[src/rtl/uart_rx_if.sv]
// Receiver-side bundle: pad line and oversample tick in, received byte and status strobes out.
interface uart_rx_if #(
   parameter int DATA_BITS = 8
);
   logic                 rx_en;
   logic                 rx;
   logic [DATA_BITS-1:0] rx_data;
   logic                 rx_valid;
   logic                 frame_err;
   logic                 busy;

   modport master (
      output rx_en, rx,
      input  rx_data, rx_valid, frame_err, busy
   );

   modport slave (
      input  rx_en, rx,
      output rx_data, rx_valid, frame_err, busy
   );
endinterface

[src/rtl/uart_rx.sv]
// 8N1 UART receiver clocked by a 16x oversample tick; start bit re-checked at mid-bit,
// data sampled LSB-first at mid-bit, byte presented with a one-cycle valid strobe.
module uart_rx #(
   parameter int DATA_BITS  = 8,
   parameter int OVERSAMPLE = 16,
   parameter int MID_TICK   = 7
) (
   input  logic     clk_in,
   input  logic     rst_n,
   uart_rx_if.slave bus
);
   localparam int TICK_W = $clog2(OVERSAMPLE);
   localparam int BIT_W  = $clog2(DATA_BITS);
   localparam logic [TICK_W-1:0] LAST_TICK = TICK_W'(OVERSAMPLE - 1);
   localparam logic [TICK_W-1:0] MID       = TICK_W'(MID_TICK);
   localparam logic [BIT_W-1:0]  LAST_BIT  = BIT_W'(DATA_BITS - 1);

   typedef enum logic [1:0] {IDLE, START, DATA, STOP} state_t;

   logic [1:0]           sync_q;
   state_t               state_q, state_d;
   logic [TICK_W-1:0]    tick_q, tick_d;
   logic [BIT_W-1:0]     bit_q, bit_d;
   logic [DATA_BITS-1:0] shift_q, shift_d;
   logic [DATA_BITS-1:0] data_q, data_d;
   logic                 valid_q, valid_d;
   logic                 ferr_q, ferr_d;
   logic                 rx_s;

   assign rx_s = sync_q[1];

   always_ff @(posedge clk_in or negedge rst_n) begin
      if (!rst_n) begin
         sync_q  <= 2'b11;
         state_q <= IDLE;
         tick_q  <= '0;
         bit_q   <= '0;
         shift_q <= '0;
         data_q  <= '0;
         valid_q <= 1'b0;
         ferr_q  <= 1'b0;
      end else begin
         sync_q  <= {sync_q[0], bus.rx};
         state_q <= state_d;
         tick_q  <= tick_d;
         bit_q   <= bit_d;
         shift_q <= shift_d;
         data_q  <= data_d;
         valid_q <= valid_d;
         ferr_q  <= ferr_d;
      end
   end

   always_comb begin
      state_d = state_q;
      tick_d  = tick_q;
      bit_d   = bit_q;
      shift_d = shift_q;
      data_d  = data_q;
      valid_d = 1'b0;
      ferr_d  = 1'b0;
      if (bus.rx_en) begin
         case (state_q)
            IDLE: begin
               if (!rx_s) begin
                  state_d = START;
                  tick_d  = '0;
               end
            end
            START: begin
               tick_d = tick_q + 1'b1;
               if (tick_q == MID) begin
                  // A line back high at mid-start is a glitch, not a frame.
                  if (!rx_s) begin
                     state_d = DATA;
                     tick_d  = '0;
                     bit_d   = '0;
                  end else begin
                     state_d = IDLE;
                  end
               end
            end
            DATA: begin
               tick_d = tick_q + 1'b1;
               if (tick_q == LAST_TICK) begin
                  shift_d = {rx_s, shift_q[DATA_BITS-1:1]};
                  if (bit_q == LAST_BIT) begin
                     state_d = STOP;
                     tick_d  = '0;
                  end else begin
                     bit_d = bit_q + 1'b1;
                  end
               end
            end
            STOP: begin
               tick_d = tick_q + 1'b1;
               // Leaving at mid stop bit leaves half a bit to catch a back-to-back start edge.
               if (tick_q == LAST_TICK) begin
                  state_d = IDLE;
                  if (rx_s) begin
                     data_d  = shift_q;
                     valid_d = 1'b1;
                  end else begin
                     ferr_d = 1'b1;
                  end
               end
            end
            default: state_d = IDLE;
         endcase
      end
   end

   assign bus.rx_data   = data_q;
   assign bus.rx_valid  = valid_q;
   assign bus.frame_err = ferr_q;
   assign bus.busy      = (state_q != IDLE);
endmodule

[src/flat_wrapper.sv]
// flat-port wrapper written by rule: the top's interface ports become plain ports
module uart_rx_flat 
#(
   parameter int DATA_BITS  = 8,
   parameter int OVERSAMPLE = 16,
   parameter int MID_TICK   = 7
)
  (clk_in, rst_n, bus_rx_en, bus_rx, bus_rx_data, bus_rx_valid, bus_frame_err, bus_busy);
  uart_rx_if #(.DATA_BITS(DATA_BITS)) bus_i ();
  input  logic clk_in;
  input  logic rst_n;
  input wire logic [$bits(bus_i.rx_en)-1:0] bus_rx_en;
  input wire logic [$bits(bus_i.rx)-1:0] bus_rx;
  output wire logic [$bits(bus_i.rx_data)-1:0] bus_rx_data;
  output wire logic [$bits(bus_i.rx_valid)-1:0] bus_rx_valid;
  output wire logic [$bits(bus_i.frame_err)-1:0] bus_frame_err;
  output wire logic [$bits(bus_i.busy)-1:0] bus_busy;
  assign bus_i.rx_en = bus_rx_en;
  assign bus_i.rx = bus_rx;
  assign bus_rx_data = bus_i.rx_data;
  assign bus_rx_valid = bus_i.rx_valid;
  assign bus_frame_err = bus_i.frame_err;
  assign bus_busy = bus_i.busy;
  uart_rx #(.DATA_BITS(DATA_BITS), .OVERSAMPLE(OVERSAMPLE), .MID_TICK(MID_TICK)) u_core (.clk_in(clk_in), .rst_n(rst_n), .bus(bus_i));
endmodule
[config.mk]
export PLATFORM = asap7
export DESIGN_NAME = uart_rx_flat
export DESIGN_NICKNAME = d
export VERILOG_FILES = /design/src/rtl/uart_rx_if.sv /design/src/rtl/uart_rx.sv /design/src/flat_wrapper.sv
export SDC_FILE = /design/constraint.sdc
export NUM_CORES = 1
export LEC_CHECK = 0
export BUFFER_PORTS_ARGS = -buffer_cell BUFx2_ASAP7_75t_R
export CAP_MARGIN = 20
export CORE_MARGIN = 2
export CORE_UTILIZATION = 55
export CORNER = BC
export DETAILED_ROUTE_END_ITERATION = 16
export GPL_ROUTABILITY_DRIVEN = 1
export PLACE_DENSITY = 0.76
export SYNTH_ARGS = -nofsm -noshare
export SYNTH_HDL_FRONTEND = slang
export SYNTH_SLANG_ARGS = --single-unit
[constraint.sdc]
# times in ps, capacitances in fF
create_clock -name clk_in -period 403 [get_ports clk_in]
set_clock_uncertainty 10 [all_clocks]
set_input_delay 40.3 -clock clk_in [delete_from_list [all_inputs] [get_ports clk_in]]
set_output_delay 40.3 -clock clk_in [all_outputs]
set_load 5 [all_outputs]
**Word level (Yosys, flattened, before mapping)**

Index checks and enable logic that the tools add are counted.

- Output and inout port bits: 11
- Flip-flop bits (word level): 29
- Bits of input ports: 4
- Word-level logic and storage cells: 57

- Eq/ne operators: 13
- Mux-type cells: 26
- Add/subtract/negate cells: 2
- Reduce and logical (&&, ||, !) cells: 8

Operator list:

| kind | count |
|---|---|
| $mux W4 | 5 |
| $pmux W4 S4 | 1 |
| $mux W2 | 6 |
| $mux W3 | 4 |
| $reduce_and A6 Y1 | 2 |
| $mux W1 | 8 |
| $ne A2 B1 Y1 const B | 4 |
| $pmux W2 S4 | 1 |
| $ne A2 B2 Y1 const B | 3 |
| $pmux W3 S2 | 1 |
| $add A4 B1 Y4 const B | 1 |
| $eq A2 B2 Y1 const B | 2 |
| $eq A4 B3 Y1 const B | 1 |
| $eq A4 B4 Y1 const B | 1 |
| $reduce_and A4 Y1 | 1 |
| $reduce_bool A2 Y1 | 2 |
| $add A3 B1 Y3 const B | 1 |
| $eq A3 B3 Y1 const B | 1 |
| $reduce_and A3 Y1 | 1 |
| $eq A2 B1 Y1 const B | 1 |
| $logic_not A2 Y1 | 1 |
| $reduce_and A2 Y1 | 1 |

**Logic depth before layout (Yosys ltp)**

Gate-level depths: netlist (run 1).

- Depth after elaboration: 4
- Mapped depth: 7

**Worst setup path after synthesis (run 1)**

Ideal clock, no wire load.

- Path type: register -> register
- From: reg u_core.tick_q[0]
- To: reg u_core.data_q[0], in the netlist u_core.bus.rx_data[0]
- Path buffers: 2
- Period minus slack after synthesis: 189.0 ps
- Stages on the path, launching flop included: 7
- Arrival: 164.3 ps
- Library setup time: 14.7 ps
- Path slack: 214.0 ps
- Cells stage by stage: DFFASRHQNx1 NOR3x2 AND2x4 AND4x1 BUFx6f BUFx12f OA21x2

- Longest elaborated chain between the ends: 2

RTL lines:

| element | RTL line | source |
|---|---|---|
| from (decl) | uart_rx.sv:22 | `logic [TICK_W-1:0] tick_q, tick_d;` |
| from (signal assigned) | uart_rx.sv:45 | `tick_q <= tick_d;` |
| $eq A4 B4 Y1 | uart_rx.sv:98 | `if (tick_q == LAST_TICK) begin` |
| $reduce_and A4 Y1 (no source line) | -- |  |
| to (signal assigned) | uart_rx.sv:48 | `data_q <= data_d;` |
| to (decl) | uart_rx.sv:25 | `logic [DATA_BITS-1:0] data_q, data_d;` |

No other way between the ends.
A chain may end at the register's enable or synchronous reset.

**Final worst setup path (run 1)**

- From: reg u_core.tick_q[0]
- To: reg u_core.data_q[2], in the netlist u_core.bus.rx_data[2]

Same word-level chain as after synthesis.

==> impl_table.tex, run 1 <==
\begin{tabular}{lr}
\hline
Metric & Value \\
\hline
\multicolumn{2}{l}{\textbf{Timing}} \\
\quad Shortest clock period the worst path allows after layout & between 200 and 250 ps \\
\quad Number of endpoints with negative hold slack in the final report & 0 \\
\quad Setup repair after global routing missed its margin & no \\
\quad Final number of max-transition violations & 0 \\
\quad Number of failing setup endpoints in the final timing report & 0 \\
\quad Slew @ Worst Pin & $\sim$110 ps \\
\quad Slew HR & between 60\% and 70\% \\
\quad Highest attainable clock frequency & 4429 MHz \\
\quad Setup TNS & 0 ps \\
\quad Final worst path period share & about 56\% \\
\multicolumn{2}{l}{\textbf{CTS}} \\
\quad Buffer levels on the longest clock path & 2 \\
\quad Clock-pin slew of the registers on the worst-case setup and hold paths & around 20 ps \\
\quad Number of hold buffers added after CTS & 1 \\
\quad Number of post-CTS setup repair buffers & 0 \\
\quad Clock latency on the worst-skew pair & around 36 ps \\
\quad Total number of clock tree sinks & 29 \\
\quad CTS-repair resized insts & 0 \\
\quad H-tree depth & 2 \\
\quad Clock buffer count from CTS & 5 \\
\quad TritonCTS clock tree & done \\
\quad CTS root buf & BUFx2 \\
\multicolumn{2}{l}{\textbf{Cells and area}} \\
\quad P\&R area growth vs syn & 15.10\% \\
\quad Non-Filler Cell Area, Final & around 25 um\^{}2 \\
\quad Fraction of final layout cells with drive strength greater than 1 & between 20\% and 30\% \\
\quad Antenna cells & 0 \\
\quad Post-route insts no fill & 228 \\
\quad NumNets Final & $\sim$190 \\
\quad Fill cells & between 200 and 250 \\
\multicolumn{2}{l}{\textbf{Hold path}} \\
\quad Class of the tightest hold or removal check & input pin to flop \\
\quad Hold Path Depth & 2 \\
\quad Worst Hold Launch & bus\_rx \\
\quad Endpoint with the worst hold slack & u\_core.sync\_q[0]\$\_DFF\_PN1\_ \\
\multicolumn{2}{l}{\textbf{Logic synthesis}} \\
\quad Post-synthesis area per instance & roughly 0.15 um\^{}2 \\
\quad Post-synth cell types & 29 \\
\quad Number of instances in the synthesized netlist & 142 \\
\quad Sequential-to-total area share from yosys stat & 51.50\% \\
\quad Top cell types by occurrence after synthesis & 29 x DFFASRHQNx1, 21 x INVx1, 13 x OA21x2 \\
\quad Post-synthesis sequential element count & 29 \\
\quad Share of the synthesized area in the top cell type & approximately half \\
\quad Fraction of registers with async set or reset after synthesis & 100.0\% \\
\quad Primary flip-flop cell chosen by synthesis mapping & DFFASRHQNx1 \\
\quad Cell types with the largest area share after synthesis & DFFASRHQNx1 52\%, OA21x2 6.2\%, INVx1 4.3\%, NAND2x1 4.1\%, AOI21x1 3.8\% \\
\quad Cell accounting for the most synthesized area & DFFASRHQNx1 \\
\quad Most instantiated library cell after synthesis & DFFASRHQNx1 \\
\quad Post-Synthesis Cell Area & approximately 21 um\^{}2 \\
\quad Number of warnings printed during yosys synthesis & 1 \\
\multicolumn{2}{l}{\textbf{Critical path}} \\
\quad Start-to-end type of the worst setup path & flop to flop \\
\quad Critical R2R Launch & u\_core.tick\_q[0]\$\_DFFE\_PN0P\_ \\
\quad CP required & about 410 ps \\
\quad Slowest CP cell & AND4x1 \\
\quad Maximum fanout count along the critical path & 17 \\
\quad Critical R2R Capture & u\_core.bus.rx\_data[2]\$\_DFFE\_PN0P\_ \\
\quad Cell Chain, Critical Path & NOR3x2 -> AND2x4 -> AND4x1 -> OA21x2 \\
\quad Register-to-register path setup slack & roughly 180 ps \\
\quad CP max stage delay & approximately 66 ps \\
\quad Data arrival time at the worst-slack endpoint & $\sim$240 ps \\
\quad Sort of element at the end of the critical path & flop \\
\quad Worst reg2reg path depth & 4 \\
\quad Startpoint class of the critical path & flop \\
\multicolumn{2}{l}{\textbf{Route}} \\
\quad 1st-iter DRT viols & 23 \\
\quad M3 wirelength from detailed routing & about 160 um \\
\quad Routed M2 length & roughly 120 um \\
\quad Routed wire length & roughly 320 um \\
\quad M4 routed WL & 31 um \\
\quad Number of nets still failing antenna checks after routing & 0 \\
\quad 1st-pass router iterations & 2 \\
\quad Mean number of vias per cell & between 5 and 6 \\
\quad Routed WL per cell & roughly 1.4 um \\
\quad Total number of vias & around 1,400 \\
\quad Number of design rule violations left after detail routing & 0 \\
\multicolumn{2}{l}{\textbf{Die}} \\
\quad Number of placement rows & 22 \\
\quad Chip height & 10.23 um \\
\quad Die ar. & about 100 um\^{}2 \\
\quad IO Pins & 15 \\
\quad Initial cell density of the core & between 50\% and 60\% \\
\quad Die extent in x & roughly 10 um \\
\quad Std-Cell Core Area & about 37 um\^{}2 \\
\multicolumn{2}{l}{\textbf{Power and ir drop}} \\
\quad Internal power & 0.2303 mW \\
\quad Sequential group share of total power & a little under half \\
\quad Clock Power Share & 17.1\% \\
\quad Leakage & 12.16 nW \\
\quad Worst vdd rail ir drop & 4.329 mV \\
\quad Relative contribution of combinational cells to total power & about 37\% \\
\quad Switching share of power & 39.89\% \\
\quad Sw Pwr & 0.1528 mW \\
\quad Power density cells & roughly 16,000 nW/um\^{}2 \\
\multicolumn{2}{l}{\textbf{Place}} \\
\quad Post-place instance area & about 24 um\^{}2 \\
\quad Number of buffers added on ports & 14 \\
\quad Number of instances in the placed design & 220 \\
\quad GPL Wtd Cong & 0.4996 \\
\quad DPL Wire Length & 245.7 um \\
\multicolumn{2}{l}{\textbf{Global route}} \\
\quad Wire length of the first global-routing pass & between 500 and 600 um \\
\quad Overall global routing resource usage & between 3 and 4\% \\
\quad Grt ovf & 0 \\
\quad Number of global-route vias before repair & between 1,000 and 1,500 \\
\quad Pin count of the biggest net entering global routing & 30 \\
\multicolumn{2}{l}{\textbf{Job}} \\
\quad Max-Cap Viols & 0 \\
\multicolumn{2}{l}{\textbf{Status}} \\
\quad Outcome & finished clean \\
\hline
\end{tabular}
state kept, by name, summed over array words and instances, names as in the netlist:
register	cells
u_core.bit_q	3
u_core.bus.frame_err	1
u_core.bus.rx_data	8
u_core.bus.rx_valid	1
u_core.shift_q	8
u_core.state_q	2
u_core.sync_q	2
u_core.tick_q	4
worst max-delay path, delay by kind of cell (launching register included):
| kind | cells | cell delay (ps) |
|---|---|---|
| flip-flops | 1 | 64 |
| AO/OA/AOI/OAI | 1 | 29 |
| AND/OR/NAND/NOR | 3 | 103 |
power groups by stage:
| stage | Combinational, mW | Clock, mW | Sequential, mW |
|---|---|---|---|
| 3_3_place_gp | 0.139 | 0 | 0.176 |
| 3_5_place_dp | 0.142 | 0 | 0.178 |
| 2_1_floorplan | 0.142 | 0 | 0.158 |
| 4_1_cts | 0.143 | 0.0665 | 0.175 |
| 6_report | 0.142 | 0.0657 | 0.176 |
| 5_1_grt | 0.148 | 0.0697 | 0.178 |
cells in the final DEF (no fill, tap or decap), types with 4 or more instances in the layout:
master,Yosys,layout
AOI21x1,7,7
BUFx2,2,21
TIEHIx1,1,29
INVx1,21,21
NOR2x1,5,5
AND2x2,8,8
AND3x1,7,7
DFFASRHQNx1,29,29
OR3x1,4,4
AO21x1,8,8
OA21x2,13,13
NAND2x1,10,10
AND4x1,5,5
per-layer routing:
metal	part of all wire (%)	global-route usage (%)	vias up
M3	50	8.080	89
M5	1.9	1.146	0
M1	-	-	516
M2	38	8.149	737
M6	0	0	0
M7	0	0	-
M4	9.6	1.987	11
how the worst max path moves through the flow:
stage,start,cells after the start,slack [ps],to
after floorplan,u_core.tick_q[0]$_DFFE_PN0P_,6,214,u_core.bus.rx_data[0]$_DFFE_PN0P_
after global placement,u_core.tick_q[0]$_DFFE_PN0P_,4,187,u_core.bus.rx_data[2]$_DFFE_PN0P_
after detailed placement,u_core.tick_q[0]$_DFFE_PN0P_,4,183,u_core.bus.rx_data[2]$_DFFE_PN0P_
after CTS,u_core.tick_q[0]$_DFFE_PN0P_,4,180,u_core.bus.rx_data[2]$_DFFE_PN0P_
after global routing,u_core.tick_q[0]$_DFFE_PN0P_,4,173,u_core.bus.rx_data[1]$_DFFE_PN0P_
final,u_core.tick_q[0]$_DFFE_PN0P_,4,177,u_core.bus.rx_data[2]$_DFFE_PN0P_
cells by family after synthesis:
kind of cell           synth area share [%]
other                                0.2049
flip-flops                            51.50
AND/OR/NAND/NOR                       23.02
AO/OA/AOI/OAI                         15.98
buffers and inverters                 9.290
cell type report:
cell class,instances,area (um^2),area share (%)
Tie cell,29,1.268,5.163
Inverter,22,0.9914,4.036
Sequential cell,29,10.99,44.75
Tap cell,44,1.283,5.223
Timing Repair Buffer,15,1.094,4.451
Multi-Input combinational cell,82,8.325,33.89
Clock buffer,7,0.6124,2.493
stage by stage:
stage	worst slack, ps	utilization [%]	total power [mW]	hold slack [ps]
after global routing	173.0	67.18	0.3953	1.143
after CTS	179.8	67.18	0.3840	2.881
final	177.2	67.18	0.3832	3.679
after detailed placement	182.8	65.31	0.3199	21.98
after global placement	186.8	65.31	0.3151	21.76
after floorplan	214.0	-	0.3010	4.508
(Power assumes the default switching activity.)
==> run 2: changes to the inputs <==
- ABC_AREA: default -> 1
- CORE_UTILIZATION: 55 -> 53
- PLACE_DENSITY: 0.76 -> 0.77
- clock period: 403 -> 180 ps (I/O delays scaled with it)
==> impl_table.tex, run 2 <==
\begin{tabular}{lr}
\hline
Metric & Value \\
\hline
\multicolumn{2}{l}{\textbf{Route}} \\
\quad Routed WL per cell & approximately 1.4 um \\
\quad Number of design rule violations left after detail routing & 0 \\
\quad 1st-iter DRT viols & 21 \\
\quad Routed wire length & $\sim$390 um \\
\quad Number of nets still failing antenna checks after routing & 0 \\
\quad 1st-pass router iterations & 2 \\
\quad Total number of vias & between 1,500 and 2,000 \\
\quad Mean number of vias per cell & around 5.3 \\
\multicolumn{2}{l}{\textbf{Power and ir drop}} \\
\quad Leakage & around 17 nW \\
\quad Power density cells & 28,040 nW/um\^{}2 \\
\quad Worst vdd rail ir drop & just over 5 mV \\
\multicolumn{2}{l}{\textbf{Cells and area}} \\
\quad Non-Filler Cell Area, Final & between 20 and 30 um\^{}2 \\
\quad Most frequent cells in the layout & 33 x INVx1, 29 x DFFASRHQNx1, 29 x TIEHIx1, 28 x BUFx2 \\
\quad Fraction of final layout cells with drive strength greater than 1 & around 29\% \\
\quad P\&R area growth vs syn & 26.43\% \\
\quad Post-route insts no fill & approximately 290 \\
\quad NumNets Final & between 200 and 250 \\
\quad Fill cells & 251 \\
\quad Antenna cells & 0 \\
\quad Commonest non-fill, non-tap cell in the layout & INVx1 \\
\multicolumn{2}{l}{\textbf{Die}} \\
\quad Chip height & about 11 um \\
\quad Std-Cell Core Area & between 40 and 50 um\^{}2 \\
\quad Number of placement rows & 24 \\
\quad Die extent in x & $\sim$11 um \\
\quad Initial cell density of the core & 55.57\% \\
\quad IO Pins & 15 \\
\quad Die ar. & 114.3 um\^{}2 \\
\multicolumn{2}{l}{\textbf{Critical path}} \\
\quad Start-to-end type of the worst setup path & flop to flop \\
\quad Maximum fanout count along the critical path & 6 \\
\quad CP required & around 200 ps \\
\quad Data arrival time at the worst-slack endpoint & between 150 and 200 ps \\
\quad Sort of element at the end of the critical path & flop \\
\quad Startpoint class of the critical path & flop \\
\multicolumn{2}{l}{\textbf{Timing}} \\
\quad Slew @ Worst Pin & between 80 and 90 ps \\
\quad Final worst path period share & roughly 100\% \\
\quad Shortest clock period the worst path allows after layout & 179.0 ps \\
\quad Number of endpoints with negative hold slack in the final report & 0 \\
\quad Highest attainable clock frequency & about 5600 MHz \\
\quad Slew HR & 73.17\% \\
\quad Final number of max-transition violations & 0 \\
\quad Setup repair after global routing missed its margin & yes \\
\quad Number of failing setup endpoints in the final timing report & 0 \\
\multicolumn{2}{l}{\textbf{Logic synthesis}} \\
\quad Dominant combinational cell family by area after synthesis & simple AND/OR/NAND/NOR gates \\
\quad Complex-gate fraction of the synthesized area & between 10\% and 20\% \\
\quad Sequential-to-total area share from yosys stat & 46.34\% \\
\quad Fraction of registers with async set or reset after synthesis & 100.0\% \\
\quad Post-Synthesis Cell Area & about 24 um\^{}2 \\
\quad Number of instances in the synthesized netlist & about 170 \\
\quad Most instantiated library cell after synthesis & INVx1 \\
\quad Xor/xnor cell area share of the yosys netlist & 0\% \\
\quad Fraction of the mapped netlist area in adder cells & 0\% \\
\quad Post-synth cell types & 23 \\
\quad Cell types with the largest area share after synthesis & DFFASRHQNx1 46\%, OAI21x1 12\%, NAND2x1 9.2\%, INVx1 6.3\%, AOI21x1 3.9\% \\
\quad Post-synthesis area per instance & between 0.1 and 0.15 um\^{}2 \\
\quad Share of the synthesized area in the top cell type & a little under half \\
\quad Top cell types by occurrence after synthesis & 34 x INVx1, 29 x DFFASRHQNx1, 25 x NAND2x1, 25 x OAI21x1, 9 x NOR2x1 \\
\quad Area fraction in and, or, nand and nor cells after synthesis & a little under a quarter \\
\quad Cell accounting for the most synthesized area & DFFASRHQNx1 \\
\quad Primary flip-flop cell chosen by synthesis mapping & DFFASRHQNx1 \\
\quad Post-synthesis sequential element count & 29 \\
\quad Number of warnings printed during yosys synthesis & 1 \\
\multicolumn{2}{l}{\textbf{Global route}} \\
\quad Wire length of the first global-routing pass & around 620 um \\
\quad Grt ovf & 0 \\
\quad Number of global-route vias before repair & approximately 1,400 \\
\quad Overall global routing resource usage & 4.307\% \\
\quad Pin count of the biggest net entering global routing & 28 \\
\multicolumn{2}{l}{\textbf{CTS}} \\
\quad Buffer levels on the longest clock path & 2 \\
\quad TritonCTS clock tree & done \\
\quad Clock latency on the worst-skew pair & around 37 ps \\
\quad Clock-pin slew of the registers on the worst-case setup and hold paths & 21 ps \\
\quad H-tree depth & 2 \\
\quad CTS root buf & BUFx2 \\
\quad Clock buffer count from CTS & 5 \\
\quad Total number of clock tree sinks & 29 \\
\multicolumn{2}{l}{\textbf{Place}} \\
\quad Post-place instance area & approximately 27 um\^{}2 \\
\quad Number of instances in the placed design & $\sim$260 \\
\quad Number of buffers added on ports & 14 \\
\quad DPL Wire Length & 283.5 um \\
\quad GPL Wtd Cong & 0.4957 \\
\multicolumn{2}{l}{\textbf{Job}} \\
\quad Max-Cap Viols & 0 \\
\multicolumn{2}{l}{\textbf{Hold path}} \\
\quad Class of the tightest hold or removal check & input pin to flop \\
\multicolumn{2}{l}{\textbf{Status}} \\
\quad Outcome & finished clean \\
\hline
\end{tabular}
==> run 2: cell types whose count changed after synthesis, sizes merged, moves of 6 or more <==
cell | previous run | this run
AND2 | 9 | 3
INV | 22 | 36
NAND2 | 12 | 29
NOR2 | 6 | 13
OA21 | 13 | 3
OAI21 | 2 | 25
==> run 2: timing repair <==
item	CTS	global route
endpoints found under the setup margin	1	7
gates resized for setup	0	2
setup buffers	0	12
hold buffers	8	1
hold endpoints to repair	28	1
pin swaps	1	3
==> run 2: cell type report <==
class,count,area [um^2],area share (%)
flip-flops and latches,29,10.99,36.66
multi-input cells,94,10.13,33.79
tie cells,29,1.268,4.229
clock buffers,6,0.5978,1.993
repair buffers,44,3.864,12.88
inverters,36,1.662,5.542
clock inverters,1,0.07290,0.2431
well taps,48,1.400,4.667
==> run 2: critical path, cell delays in order (launching register included) <==
cell	delay [ps]
DFFASRHQNx1	46
BUFx6f	18
BUFx3	14
NOR2x1	13
OAI21x1	13
OAI21x1	14
NAND2x1	20
NAND2x1	10
NAND2x1	9
==> run 2: per-layer routing <==
layer  track usage [%]  vias up  wire [um]  share of wire [%]
M7                   0        -          0                  0
M2               8.467      834        132                 34
M6                   0        0          0                  0
M4               2.722       14         38                9.7
M1                   -      619          -                  -
M3               8.431       65        210                 54
M5               1.474        0          9                2.3
==> run 2: logic make-up after synthesis <==
kind of cell	Yosys count
buf+inv	41
simple gates	54
compound gates	40
flops	29
other cells	1
==> run 2: where the power goes <==
| group | switching, mW | internal (mW) |
|---|---|---|
| Combinational | 0.240 | 0.159 |
| Sequential | 0.0365 | 0.244 |
| Clock | 0.0844 | 0.0776 |
| Total | 0.361 | 0.480 |
==> run 2: worst paths after layout <==
kind | startpoint | end | slack (ps) | cells past startpoint
max | u_core.state_q[1]$_DFFE_PN0P_ | u_core.bit_q[0]$_DFFE_PN0P_ | 1 | 8
min | bus_rx | u_core.sync_q[0]$_DFF_PN1_ | 4 | 4
max reg2reg | u_core.state_q[1]$_DFFE_PN0P_ | u_core.bit_q[0]$_DFFE_PN0P_ | 1 | 8
min reg2reg | u_core.sync_q[0]$_DFF_PN1_ | u_core.sync_q[1]$_DFF_PN1_ | 21 | 1
max in group asynchronous | rst_n | u_core.tick_q[3]$_DFFE_PN0P_ | 111 | 5
min in group asynchronous | rst_n | u_core.sync_q[1]$_DFF_PN1_ | 8 | 5
==> run 2: stage by stage <==
stage                     power [mW]  util [%]  TNS (ps)  worst slack (ps)  hold slack (ps)
after CTS                     0.8202     67.18         0             1.093            2.185
final                         0.8410     70.25         0            0.9879            3.779
after floorplan               0.5755         -    -30.83            -4.037           -17.79
after global placement        0.6498     64.24         0             6.844            9.258
after detailed placement      0.6571     64.24         0            0.9497            9.176
after global routing          0.8703     70.25    -3.093            -2.287            1.863
